[src/rtl/adder16_arbiter_pkg.sv]
// Shared definitions for the two-requester Adder16 arbiter: FSM state
// encoding, requester indices and the grant-selection helper.
package adder16_arbiter_pkg;

    localparam int WIDTH = 16;

    // Requester indices; the grant and last-served registers hold one of these.
    localparam logic REQ0 = 1'b0;
    localparam logic REQ1 = 1'b1;

    typedef enum logic [1:0] {
        IDLE = 2'd0,
        EXEC = 2'd1,
        DONE = 2'd2
    } state_t;

    // Pick the requester to serve. A lone request always wins. On a tie,
    // round-robin serves whoever was not served last; fixed priority
    // always serves requester 0.
    function automatic logic pick(input logic rr_en,
                                  input logic req0,
                                  input logic req1,
                                  input logic last);
        if (req0 && req1) begin
            return rr_en ? ~last : REQ0;
        end
        return req1 ? REQ1 : REQ0;
    endfunction

endpackage

[src/rtl/adder16.sv]
// Adder16: plain combinational 16-bit adder, carry discarded.
module adder16 (
    input  logic [15:0] op1,
    input  logic [15:0] op2,
    output logic [15:0] sum
);

    assign sum = op1 + op2;

endmodule

[src/rtl/adder16_arbiter.sv]
// Shares one Adder16 between two requesters. A request is sampled in IDLE,
// operands are captured with an ack pulse, the sum is registered in EXEC,
// and DONE pulses the done strobe of the granted requester. One operation
// is in flight at a time.
module adder16_arbiter
    import adder16_arbiter_pkg::*;
#(
    parameter bit RR_EN = 1'b1
) (
    input  logic             clk,
    input  logic             rst,
    input  logic             req0,
    input  logic [WIDTH-1:0] a0,
    input  logic [WIDTH-1:0] b0,
    input  logic             req1,
    input  logic [WIDTH-1:0] a1,
    input  logic [WIDTH-1:0] b1,
    output logic             ack0,
    output logic             ack1,
    output logic             done0,
    output logic             done1,
    output logic [WIDTH-1:0] res,
    output logic             busy
);

    state_t           state;
    logic [WIDTH-1:0] op_a;
    logic [WIDTH-1:0] op_b;
    logic             gnt;
    logic             last;
    logic             sel;
    logic [WIDTH-1:0] sum;

    // Grant candidate for the current IDLE cycle.
    always_comb begin
        // NOTE: give every always_comb output a value on every path, or synthesis infers a latch.
        sel = REQ0;
        sel = pick(RR_EN, req0, req1, last);
    end

    // The single shared adder works on the captured operands only.
    adder16 u_adder (
        .op1 (op_a),
        .op2 (op_b),
        .sum (sum)
    );

    // Arbitration FSM with registered handshake outputs and result.
    always_ff @(posedge clk) begin
        // NOTE: sequential state uses non-blocking (<=) so every register samples pre-edge values.
        if (rst) begin
            state <= IDLE;
            op_a  <= '0;
            op_b  <= '0;
            gnt   <= REQ0;
            last  <= REQ1;
            ack0  <= 1'b0;
            ack1  <= 1'b0;
            done0 <= 1'b0;
            done1 <= 1'b0;
            res   <= '0;
            busy  <= 1'b0;
        end else begin
            // Handshake strobes are single-cycle pulses unless set below.
            ack0  <= 1'b0;
            ack1  <= 1'b0;
            done0 <= 1'b0;
            done1 <= 1'b0;
            case (state)
                IDLE: begin
                    if (req0 || req1) begin
                        gnt   <= sel;
                        last  <= sel;
                        op_a  <= (sel == REQ1) ? a1 : a0;
                        op_b  <= (sel == REQ1) ? b1 : b0;
                        ack0  <= (sel == REQ0);
                        ack1  <= (sel == REQ1);
                        busy  <= 1'b1;
                        state <= EXEC;
                    end
                end
                EXEC: begin
                    res   <= sum;
                    done0 <= (gnt == REQ0);
                    done1 <= (gnt == REQ1);
                    state <= DONE;
                end
                DONE: begin
                    busy  <= 1'b0;
                    state <= IDLE;
                end
                default: begin
                    busy  <= 1'b0;
                    state <= IDLE;
                end
            endcase
        end
    end

endmodule

[config.mk]
export PLATFORM = ihp-sg13g2
export DESIGN_NAME = adder16_arbiter
export DESIGN_NICKNAME = d
export VERILOG_FILES = /design/src/rtl/adder16_arbiter_pkg.sv /design/src/rtl/adder16.sv /design/src/rtl/adder16_arbiter.sv
export SDC_FILE = /design/constraint.sdc
export NUM_CORES = 1
export LEC_CHECK = 0
export ABC_AREA = 1
export BUFFER_PORTS_ARGS = -buffer_cell sg13g2_buf_2
export CAP_MARGIN = 15
export CORE_ASPECT_RATIO = 1.2
export CORE_MARGIN = 24
export CORE_UTILIZATION = 60
export DETAILED_ROUTE_END_ITERATION = 7
export PLACE_DENSITY_LB_ADDON = 0.2
export SLEW_MARGIN = 10
export SYNTH_ARGS = -nofsm -noshare
export SYNTH_HDL_FRONTEND = slang
export SYNTH_HIERARCHICAL = 1
export SYNTH_SLANG_ARGS = --single-unit
export TNS_END_PERCENT = 1
[constraint.sdc]
create_clock -name clk -period 4.9 [get_ports clk]
set_clock_uncertainty 0.1 [all_clocks]
set_input_delay 0.98 -clock clk [delete_from_list [all_inputs] [get_ports clk]]
set_output_delay 0.98 -clock clk [all_outputs]
set_load 0.01 [all_outputs]
Word-level counts from Yosys, hierarchy flattened --
Index checks and enable logic that the tools add are counted.
Cells by class: reduce and logical (&&, ||, !) cells 7, multiplexer cells 10, add/sub/neg operators 1, bitwise operators 6, equality and inequality tests 2
Operators with widths (count):
- two-way mux 16 bit | 2
- adder 16 bit | 1
- NOT 1 bit | 6
- two-way mux 1 bit | 5
- case mux 2 bit (2 select lines) | 1
- AND reduction 2 bit | 2
- OR reduction 3 bit | 1
- == test 2 x 1 -> 1 bit, second input constant | 1
- logical NOT 2 bit | 1
- two-way mux 2 bit | 1
- != test 2 bit, second input constant | 1
- case mux 1 bit (2 select lines) | 1
- OR reduction 2 bit | 1
- logical AND 1 bit | 1
- logical OR 1 bit | 1
Storage, ports and cells: flip-flop bits (word level) 57, logic and storage cells 37, bits of input ports 68

Depth between registers and ports, before layout --
Gate-level depths: netlist (run 1).
word-level depth 4, depth in mapped cells 21

Hierarchy --
Netlist (run 1), hierarchy kept.
Modules (own cells, without submodules):
- adder16_arbiter | cells an instance 377, area each 5463.2 um^2, times used 1
- adder16 | cells an instance 117, area each 1088.6 um^2, times used 1

Worst setup path before layout (run 1) --
OpenSTA, ideal clock, no wires.
path kind input -> register, start input req1, end register op_a[10], stages on the path 8, slack 3213 ps, arrival 1469 ps, cells stage by stage buf_8 -> nor2_2 -> inv_2 -> nand3_1 -> buf_4 -> buf_8 -> nand2_1 -> nor2b_1
On the way: cells in the longest elaborated chain, start to end 4
RTL lines:
- start: declaration | RTL line adder16_arbiter.sv:15 | input logic req1,
- logical AND 1 bit | RTL line adder16_arbiter_pkg.sv:24 | if (req0 && req1) begin
- two-way mux 1 bit | RTL line adder16_arbiter_pkg.sv:24
- two-way mux 1 bit | RTL line adder16_arbiter_pkg.sv:27 | return req1 ? REQ1 : REQ0;
- two-way mux 16 bit | RTL line adder16_arbiter.sv:74 | op_a <= (sel == REQ1) ? a1 : a0;
- end signal: assignment | RTL line adder16_arbiter.sv:74
- end: declaration | RTL line adder16_arbiter.sv:27 | logic [WIDTH-1:0] op_a;
Several ways; a longest one is shown, not always the timed one. A chain may end at the register's enable or synchronous reset.

Worst setup path after layout (run 1) --
start register op_b[0], end register res[15]
On the way: cells in the longest elaborated chain, start to end 1
RTL lines:
- start: declaration | RTL line adder16_arbiter.sv:28 | logic [WIDTH-1:0] op_b;
- start signal: assignment | RTL line adder16_arbiter.sv:75 | op_b <= (sel == REQ1) ? b1 : b0;
- adder 16 bit | RTL line adder16.sv:8 | assign sum = op1 + op2;
- named net sum[15] | RTL line adder16_arbiter.sv:32 | logic [WIDTH-1:0] sum;
- end signal: assignment | RTL line adder16_arbiter.sv:83 | res <= sum;
- end: declaration | RTL line adder16_arbiter.sv:22 | output logic [WIDTH-1:0] res,
The timed path passes the listed nets, and every way through them passes these cells.

==> metrics.md, run 1 <==
| Metric | Value |
|---|---|
| Status | complete, but fails checks |
| Failing checks | fanout limit |
| Max-cap viol count | 0 |
| Die area | 23300 um2 |
| Routed vias | 3324 |
| VDD IR max | 3.46 mV |
| Core Area | 10400 um2 |
| Max-slew headroom | 92.0% |
| Unrepaired setup endpoints after global routing | false |
| Mux contribution to synthesized area | 0% |
| Initial DRC count | 153 |
| Largest family of logic cells by synthesized area | simple AND/OR/NAND/NOR gates |
| Largest net degree at the start of global routing | 17 |
| Total negative setup slack | 0 ns |
| Compound-Gate Fraction of Synth Area | 6.45% |
| Pre-antenna DRT Iters | 4 |
| CP Capture Type | flop |
| Vias/cell | 4.97 |
| Total length of routed wires | 12800 um |
| Synth area leaders | dfrbpq_1, nand2_1, nor2b_1 |
| WP data required | 5.00 ns |
| Hold WC Path Type | reg2reg |
| Clock slew at reported path FFs | 0.03 ns |
| Die span in x | 143 um |
| Worst reg2reg endpoint | res[15]$_SDFFE_PP0P_ |
| # rows | 29 |
| Post-route cell area | 8070 um2 |
| Psw | 0.290 mW |
| Static Leak | 192 nW |
| Clock root cell | buf_4 |
| Critical path's most frequent cell | nand2_2 |
| RD Place Congestion | 0.533 |
| Final period util | 39.6% |
| Simple-Gate Fraction of Synth Area | 38.2% |
| Distinct cells, synth | 24 |
| Crit-path cells | nand2_2, o21ai_1, nand2_1, nand2_2, nand2_2, nand3_1, nand3_1, nand2_2, nand3_1, nand2_1, nand3_1, nand2_2, nand2_2, nand2_2, nand2_2, nand2_2, nand3_1, nand2_1, inv_1, a21oi_1 |
| Routed Antenna Nets | 0 |
| Top-count cell post-synth | nand2_1 |
| N_taps | 0 |
| Fin. Hold Viols | 0 |
| Reg2Reg Depth | 20 |
| Fmax | 516 MHz |
| Switching part of the total | 21.6% |
| Area after DPL | 7640 um2 |
| Crit Path Class | reg2reg |
| # port buffers | 88 |
| Combinational fraction of design power | 17.5% |
| Tmin final | 1.94 ns |
| CTS sink cnt | 57 |
| GR Util All Layers | 7.86% |
| DRC Markers | 0 |
| Avg Inst Size Synth | 13.3 um2 |
| CP peak stage delay | 0.21 ns |
| Area leader, netlist | dfrbpq_1 |
| Slew Viols, Final | 0 |
| CTS tree | built |
| Synthesis-to-finish area growth | 23.2% |
| PD cells | 167 nW/um2 |
| Worst-path maximum fanout | 3 |
| Layout Nets | 732 |
| Cells after Synth | 494 |
| Number of global-route vias before repair | 3389 |
| XOR/XNOR Fraction of Synth Area | 3.99% |
| Max-fanout violation count | 1 |
| Grt total ovfl | 0 |
| Flop pwr share | 53.8% |
| Share of layout cells above drive strength 1 | 20.6% |
| Critical Path AT | 2.04 ns |
| Hold buffer count at cts | 0 |
| Internal | 1.05 mW |
| Area share of the largest cell type after synthesis | 42.6% |
| Count of cells resized by post-cts repair | 0 |
| Clk pwr share | 28.7% |
| Synth top cells by count | nand2_1, nor2b_1, dfrbpq_1 |
| Synth warn | 4 |
| Detailed placer's ending HPWL | 10500 um |
| CTS Buf Count | 17 |
| Wl on Metal2 | 7090 um |
| R2R Setup Slk | 2.96 ns |
| Metal3 WL | 5410 um |
| H-tree levels | 4 |
| Setup violations, final | 0 |
| Crit path to | res[15]$_SDFFE_PP0P_ |
| Measured slew at the worst slew-check pin | 0.201 ns |
| Post-synthesis sequential area ratio | 42.6% |
| Ports | 89 |
| Cell Area, Synth | 6550 um2 |
| Initial core utilization | 62.9% |
| Worst r2r src | op_b[0]$_SDFFE_PP0P_ |
| Max Root-Sink Buffers | 2 |
| Yosys reg bits | 57 |
| Metal4 WL | 308 um |
| Initial antenna violation count | 0 |
| CP Launch Type | flop |
| Main synth FF type | dfrbpq_1 |
| Setup Fix Bufs, Post-CTS | 0 |
| CP Launch Point | op_b[0]$_SDFFE_PP0P_ |
| Drt wl/cell | 19.1 um |
| Die Y | 162 um |
| Antenna Diode Count | 0 |
| First-pass GRT wire length | 20400 um |
| Clock Latency Late Sink | 0.33 ns |
| Slowest CP cell | dfrbpq_1 |
flip-flops by register name, summed over array words and instances, names as in the netlist:
| signal | cells |
|---|---|
| last | 1 |
| gnt | 1 |
| ack1 | 1 |
| ack0 | 1 |
| busy | 1 |
| state | 2 |
| done0 | 1 |
| op_a | 16 |
| op_b | 16 |
| done1 | 1 |
| res | 16 |
metrics by stage:
| stage | std cells | worst slack (ns) | power [mW] | utilization, % | hold slack [ns] |
|---|---|---|---|---|---|
| after floorplan | 550 | 3.21 | 0.904 | - | 0.146 |
| after global placement | 645 | 2.73 | 0.954 | 73.3 | 0.174 |
| after detailed placement | 645 | 2.67 | 0.963 | 73.3 | 0.173 |
| after CTS | 669 | 2.95 | 1.35 | 77.5 | 0.181 |
| after global routing | 669 | 2.73 | 1.41 | 77.5 | 0.202 |
| final | 669 | 2.96 | 1.35 | 77.5 | 0.185 |
metal layers:
| layer | vias to the layer above | global-route usage [%] | part of all wire [%] |
|---|---|---|---|
| Metal4 | 2 | 0 | 2.4 |
| Metal2 | 1413 | 20.0 | 55 |
| Metal5 | - | 0 | 0.055 |
| Metal1 | 1837 | - | - |
| Metal3 | 72 | 12.2 | 42 |
cells by family (layout without fill, tap and decap cells):
group / count (synthesis) / count (layout)
other: 1 / 57
flip-flops: 57 / 57
AO/OA/AOI/OAI: 46 / 46
XOR/XNOR: 18 / 18
buffers and inverters: 62 / 181
AND/OR/NAND/NOR: 310 / 310
how the worst min path moves through the flow:
stage,startpoint,endpoint,slack (ns),cells past startpoint
2_1_floorplan,gnt$_SDFFE_PP0P_,done0$_SDFF_PP0_,0.15,1
3_3_place_gp,gnt$_SDFFE_PP0P_,done0$_SDFF_PP0_,0.17,1
3_5_place_dp,gnt$_SDFFE_PP0P_,done0$_SDFF_PP0_,0.17,1
4_1_cts,gnt$_SDFFE_PP0P_,done0$_SDFF_PP0_,0.18,1
5_1_grt,gnt$_SDFFE_PP0P_,done0$_SDFF_PP0_,0.20,1
6_report,gnt$_SDFFE_PP0P_,done0$_SDFF_PP0_,0.18,1
cell type report:
cell class	instances	area, um2
tie	57	414
clock inverter	7	38.1
inverter	39	229
multi-input combinational	374	3190
clock buffer	17	392
timing repair buffer	118	1020
fill	498	2350
sequential	57	2790
cells in the final DEF, fill, tap and decap left out, types with 2 or more instances in the layout:
master,Yosys,final
inv_2,3,3
nor2_1,14,14
nand2_2,20,20
xor2_1,11,11
buf_1,6,30
inv_4,2,2
o21ai_1,24,24
buf_2,7,88
nand2_1,182,182
a21oi_1,21,21
and2_1,2,2
buf_8,9,16
nor2b_1,64,64
tiehi,1,57
nand3_1,15,15
xnor2_1,7,7
nor2_2,6,6
inv_1,34,41
dfrbpq_1,57,57
or2_1,5,5
power by group through the flow:
stage               Sequential (mW)  Clock [mW]  Combinational, mW
global route                  0.728       0.411              0.268
floorplan                     0.726           0              0.179
finish                        0.723       0.386              0.236
detailed placement            0.729           0              0.234
global placement              0.728           0              0.227
CTS                           0.724       0.392              0.236
critical path, delay by kind of cell (launching register included):
family	cells	cell delay [ns]
compound gates	2	0.21
buf+inv	1	0.04
flops	1	0.21
simple gates	17	1.27
(Power assumes the default switching activity.)
==> inputs of run 2 (changes only) <==
Settings changed: ABC_AREA 1 to 0, CORE_UTILIZATION 60 to 56.
Clock period 4.9 ns to 1.8 ns, I/O delays scaled along.
==> run 2 against run 1 <==
  * The flow finishes with violations (fanout limit, setup timing)
  * Critical path depth shrank 7
  * Total power grew to 2.7 times the previous value
  * Non-clock buffer count is 51 higher
  * Largest cell class unchanged
==> metrics.md, run 2 <==
| Metric | Value |
|---|---|
| Status | complete, but fails checks |
| Failing checks | fanout limit, setup timing |
| GR Layer Usage Metal2 | 21.4% |
| Max-fanout violation count | 1 |
| DRC Markers | 0 |
| CP Capture Type | flop |
| Detailed placer's ending HPWL | 12700 um |
| Max Root-Sink Buffers | 2 |
| Clock root cell | buf_4 |
| Synth area leaders | dfrbpq_1, a221oi_1, o21ai_1 |
| Synth warn | 4 |
| # rows | 31 |
| Crit Path Class | reg2reg |
| Hold slack | 0.120 ns |
| Total negative setup slack | -0.0495 ns |
| CP Launch Type | flop |
| N_taps | 0 |
| Vias/cell | 5.93 |
| Most common cell after layout, fill and taps aside | buf_2 |
| Initial DRC count | 238 |
| Share of layout cells above drive strength 1 | 19.3% |
| Drt wl/cell | 23.9 um |
| Final Core Density | 73.6% |
| Final period util | 102% |
| Global route hottest layer | Metal2 |
| Routed vias | 3960 |
| CTS tree | built |
| Die Y | 170 um |
| GR Util All Layers | 8.42% |
| Critical Path AT | 1.94 ns |
| Synth top cells by count | a221oi_1, dfrbpq_1, o21ai_1 |
| Slowest CP cell | dfrbpq_2 |
| Main synth FF type | dfrbpq_1 |
| Max-slew headroom | 91.0% |
| Synthesis-to-finish area growth | 25.9% |
| RD Place Congestion | 0.556 |
| First-pass GRT wire length | 24100 um |
| Clock slew at reported path FFs | 0.03 ns |
| Area leader, netlist | dfrbpq_1 |
| Unrepaired setup endpoints after global routing | true |
| Die span in x | 150 um |
| Initial core utilization | 58.4% |
| Routed Antenna Nets | 0 |
| Avg Inst Size Synth | 15.2 um2 |
| Top-count cell post-synth | a221oi_1 |
| CP peak stage delay | 0.20 ns |
| Measured slew at the worst slew-check pin | 0.226 ns |
| Yosys reg bits | 57 |
| Total length of routed wires | 16000 um |
| Tot Pwr | 3.67 mW |
| Crit path buf inv count | 1 |
| Fmax | 543 MHz |
| Crit-path cells | a22oi_1, o21ai_1, a21o_1, nand4_1, nand3_1, buf_4, a21oi_2, o21ai_1, nand3_1, a21oi_2, xnor2_1, nand2_1, a21oi_1 |
| Cells after Synth | 457 |
| Post-synthesis sequential area ratio | 40.3% |
| Layout Nets | 731 |
| Post-route setup slack | -0.0406 ns |
| Hold WC Path Type | in2reg |
| Initial antenna violation count | 0 |
| Commonest non-fill, non-tap cells in the layout | buf_2, buf_1, a221oi_1 |
| Area share of the largest cell type after synthesis | 40.3% |
| VDD IR max | 7.86 mV |
| CTS sink cnt | 57 |
| # port buffers | 88 |
| Setup violations, final | 2 |
| PD cells | 420 nW/um2 |
| Antenna Diode Count | 0 |
| Distinct cells, synth | 33 |
| Max-cap viol count | 0 |
| Die area | 25400 um2 |
| Static Leak | 244 nW |
| Worst-path maximum fanout | 4 |
| Crit path max-delay family | compound AO/OA/AOI/OAI gates |
| Area after DPL | 8160 um2 |
| Number of global-route vias before repair | 3884 |
| Largest net degree at the start of global routing | 17 |
| WP data required | 1.90 ns |
| CTS Buf Count | 17 |
| Slew Viols, Final | 0 |
| Core Area | 11900 um2 |
| GR Util Metal4 | 0.234% |
| Pre-antenna DRT Iters | 4 |
| Clock Latency Late Sink | 0.33 ns |
| FILL cells | 577 |
| Cell Area, Synth | 6940 um2 |
| Grt total ovfl | 0 |
| Tmin final | 1.84 ns |
| H-tree levels | 4 |
| Fin. Hold Viols | 0 |
| Post-route cell area | 8730 um2 |
| Ports | 89 |
| Top Registers | op_a (16), op_b (16), res (16) |
| Metal3 GRT Util | 13.0% |
[run 2: cell types whose count changed in the layout (fill, tap and decap cells not counted), sizes merged, moves of 9 or more]
cell,delta
a221oi,+66
and2,+34
a21oi,+9
nor2b,-61
xnor2,+16
o21ai,+22
buf,+51
nand2,-159
[run 2: worst paths after layout]
| path | startpoint | to | slack, ns | depth (start not counted) |
|---|---|---|---|---|
| hold / removal | a0[9] | op_a[9]$_SDFFE_PP0P_ | 0.12 | 3 |
| setup reg to reg | op_b[1]$_SDFFE_PP0P_ | res[10]$_SDFFE_PP0P_ | -0.04 | 13 |
| setup / recovery | op_b[1]$_SDFFE_PP0P_ | res[10]$_SDFFE_PP0P_ | -0.04 | 13 |
| hold reg to reg | res[8]$_SDFFE_PP0P_ | res[8]$_SDFFE_PP0P_ | 0.20 | 2 |
[run 2: per-layer routing]
layer	share of wire [%]	routed length (um)	up-vias
Metal5	0	0	-
Metal1	-	-	2060
Metal2	54	8670	1763
Metal3	41	6620	137
Metal4	4.3	679	0
[run 2: worst min-delay path, stage by stage]
cell and delay (ns):
buf_2 0.06, o21ai_1 0.04, a221oi_1 0.06
[run 2: cell families after synthesis]
kind of cell    synth area share (%)
simple gates                    17.5
compound gates                  25.3
buf+inv                         10.3
xor+xnor                        6.49
other cells                    0.105
flops                           40.3
[run 2: where the power goes]
| group | internal [mW] | switching [mW] | total, mW |
|---|---|---|---|
| Combinational | 0.288 | 0.370 | 0.658 |
| Clock | 0.679 | 0.371 | 1.05 |
| Sequential | 1.87 | 0.0854 | 1.96 |
| Total | 2.84 | 0.827 | 3.67 |
[run 2: cell type report]
class	count	area [um2]	share of cell area, %
multi-input combinational	323	3460	39.6
sequential	57	2800	32.1
timing repair buffer	169	1410	16.2
tie	57	414	4.74
clock buffer	17	392	4.49
inverter	38	210	2.41
clock inverter	7	38.1	0.436
[run 2: metrics by stage]
step / instances / worst slack (ns)
6_report: 668 / -0.0406
2_1_floorplan: 513 / 0.134
3_5_place_dp: 635 / -0.0786
3_3_place_gp: 635 / 0.0547
5_1_grt: 668 / -0.191
4_1_cts: 663 / 0.000164
[run 2: timing repair]
action | in CTS | in global routing
setup buffers | 4 | 5
hold buffers | 0 | 0
setup endpoints to repair | 3 | 6
pin swaps | 3 | 7
resized for setup | 0 | 16
==> inputs of run 3 (changes only) <==
Settings changed: GPL_TIMING_DRIVEN set to 0, SYNTH_HIERARCHICAL 1 to not set.
==> run 3 against run 2 <==
  * Worst hold slack improved by 0.075 ns
  * Via count fell by 13%
  * Total power fell by 0.51%
  * Sequential share of layout area rose by 1.3 points
  * Critical endpoint unchanged
  * Combinational power rose by 3.3%
  * Global-route usage rose by 0.24 points
  * Highest routed layer is now Metal5
  * The run ends with fanout limit unresolved
  * Clock-buffer cell count did not move
  * Setup slack improved by 0.067 ns
  * Area after synthesis fell by 6.7%
==> metrics.md, run 3 <==
| Metric | Value |
|---|---|
| N_taps | 0 |
| Layout Nets | 689 |
| Clock Latency Late Sink | 0.33 ns |
| XOR/XNOR Fraction of Synth Area | 6.06% |
| Area share of the largest cell type after synthesis | 43.2% |
| Ports | 89 |
| Initial DRC count | 338 |
| Most common cell after layout, fill and taps aside | buf_2 |
| Status | complete, but fails checks |
| Fin. Hold Viols | 0 |
| Die span in x | 146 um |
| Synthesis-to-finish area growth | 29.5% |
| Measured slew at the worst slew-check pin | 0.302 ns |
| Antenna Diode Count | 0 |
| Synth warn | 1 |
| Pre-antenna DRT Iters | 4 |
| Top Registers | op_a (16), op_b (16), res (16) |
| Number of global-route vias before repair | 3444 |
| CTS Buf Count | 17 |
| Hold buffer count at cts | 0 |
| Compound-Gate Fraction of Synth Area | 8.50% |
| Reg2Reg Depth | 11 |
| CTS tree | built |
| Worst reg2reg endpoint | res[10]$_SDFFE_PP0P_ |
| Clock slew at reported path FFs | 0.03 ns |
| Final period util | 98.5% |
| Largest net degree at the start of global routing | 17 |
| Hold WC Path Type | reg2reg |
| R2R Setup Slk | 0.03 ns |
| Routed vias | 3439 |
| Initial core utilization | 58.3% |
| Crit path to | res[10]$_SDFFE_PP0P_ |
| Failing checks | fanout limit |
| Fmax | 564 MHz |
| VDD IR max | 4.21 mV |
| Core Area | 11100 um2 |
| Drt wl/cell | 23.8 um |
| Cells after Synth | 429 |
| Tmin final | 1.77 ns |
| Die area | 24200 um2 |
| Distinct cells, synth | 32 |
| GR Util All Layers | 8.66% |
| WP data required | 1.91 ns |
| Total length of routed wires | 14900 um |
| Max-cap viol count | 0 |
| Max-fanout violation count | 1 |
| Die Y | 166 um |
| First-pass GRT wire length | 23300 um |
| Yosys reg bits | 57 |
| Area leader, netlist | dfrbpq_1 |
| Synth top cells by count | nor2_1, dfrbpq_1, nor3_1 |
| Hold slack | 0.195 ns |
| CP Launch Type | flop |
| Critical Path AT | 1.88 ns |
| DRC Markers | 0 |
| Worst r2r src | op_a[0]$_SDFFE_PP0P_ |
| Synth area leaders | dfrbpq_1, nor2_1, mux2_1 |
| Hold depth | 2 |
| Final Non-Filler Cells | 626 |
| Share of layout cells above drive strength 1 | 21.1% |
| CP Capture Type | flop |
| Initial antenna violation count | 0 |
| Top-count cell post-synth | nor2_1 |
| Hold Crit Start | res[11]$_SDFFE_PP0P_ |
| Unrepaired setup endpoints after global routing | true |
| RD Place Congestion | 0.540 |
| Setup violations, final | 0 |
| Worst-path maximum fanout | 4 |
| # rows | 30 |
| Clock root cell | buf_4 |
| Crit Path Class | reg2reg |
| # port buffers | 87 |
| Avg Inst Size Synth | 15.1 um2 |
| Detailed placer's ending HPWL | 11900 um |
| CTS sink cnt | 57 |
| Cell Area, Synth | 6470 um2 |
| Slew Viols, Final | 0 |
| Inst Count DP | 591 |
| Mux contribution to synthesized area | 9.26% |
| Max Root-Sink Buffers | 2 |
| Commonest non-fill, non-tap cells in the layout | buf_2, nor2_1, buf_1, tiehi, dfrbpq_1 |
| Vias/cell | 5.49 |
| Routed Antenna Nets | 0 |
| Post-synthesis sequential area ratio | 43.2% |
| Static Leak | 218 nW |
| Simple-Gate Fraction of Synth Area | 26.2% |
| Main synth FF type | dfrbpq_1 |
| Max-slew headroom | 87.9% |
| PD cells | 436 nW/um2 |
| CP Launch Point | op_a[0]$_SDFFE_PP0P_ |
| Grt total ovfl | 0 |
| H-tree levels | 4 |
| Largest family of logic cells by synthesized area | simple AND/OR/NAND/NOR gates |
-- run 3: changes by cell type in the layout (fill, tap and decap cells not counted), moves of 4 or more --
cell,previous run,this run
o21ai_1,46,16
a221oi_1,66,8
and2_1,36,9
nand4_1,5,1
nor2_1,18,86
nand3_1,10,6
nand2_1,42,35
nor3_1,5,40
a21oi_2,6,1
xnor2_1,23,19
buf_1,77,57
buf_2,90,95
inv_1,43,20
mux2_1,0,33
-- run 3: routing by layer --
layer | routed length (um) | vias up | global-route usage (%) | part of all wire [%]
Metal3 | 5940 | 144 | 12.4 | 40
Metal2 | 8040 | 1472 | 23.5 | 54
Metal1 | - | 1821 | - | -
Metal4 | 895 | 2 | 0.0185 | 6.0
Metal5 | 15 | - | 0 | 0.10
-- run 3: where the power goes --
group	switching, mW	internal [mW]
clock network	0.370	0.679
registers	0.0474	1.87
logic	0.369	0.311
-- run 3: final cells by class --
| type | instances | area (um2) |
|---|---|---|
| multi-input cells | 318 | 3280 |
| plain buffers | 40 | 363 |
| repair buffers | 117 | 1010 |
| flip-flops and latches | 57 | 2800 |
| fillers | 531 | 2730 |
| tie cells | 57 | 414 |
| clock inverters | 7 | 38.1 |
| inverters | 13 | 70.8 |
| clock buffers | 17 | 392 |
-- run 3: how the worst min path moves through the flow --
stage                             to
2_1_floorplan       done0$_SDFF_PP0_
3_3_place_gp       busy$_SDFFE_PP0P_
3_5_place_dp    res[11]$_SDFFE_PP0P_
4_1_cts        state[1]$_SDFFE_PP0P_
5_1_grt        state[1]$_SDFFE_PP0P_
6_report        res[11]$_SDFFE_PP0P_
-- run 3: worst max-delay path, cell delays in order (launching register included) --
cell and delay [ns]:
dfrbpq_2 0.20, a22oi_1 0.13, o21ai_1 0.15, buf_1 0.10, nand4_1 0.11, buf_2 0.11
a221oi_1 0.15, buf_2 0.13, a221oi_1 0.05, nor4_2 0.16, or3_1 0.12, and4_1 0.15
-- run 3: stage by stage --
step           worst slack (ns)  util (%)  TNS (ns)  instance area [um2]  total power [mW]
4_1_cts                 -0.0276      74.3   -0.0276                 8250              3.65
2_1_floorplan             0.214         -         0                 6870              2.37
6_report                 0.0263      75.4         0                 8370              3.65
3_5_place_dp            -0.0697      70.3    -0.133                 7800              2.59
3_3_place_gp            0.00339      69.0         0                 7660              2.54
5_1_grt                  -0.127      75.4    -0.361                 8370              3.82
-- run 3: repair_timing --
action                     CTS  global route
setup buffers                2             9
gates resized for setup      0            11
setup endpoints to repair    3             6
pin swaps                    2            12
-- run 3: cells by family (layout without fill, tap and decap cells) --
family / Yosys count / after routing
and+or+nand+nor: 204 / 204
DFF: 57 / 57
AOI/OAI and AO/OA: 54 / 54
buffers and inverters: 53 / 194
muxes: 33 / 33
xor gates and xnor gates: 27 / 27
other: 1 / 57
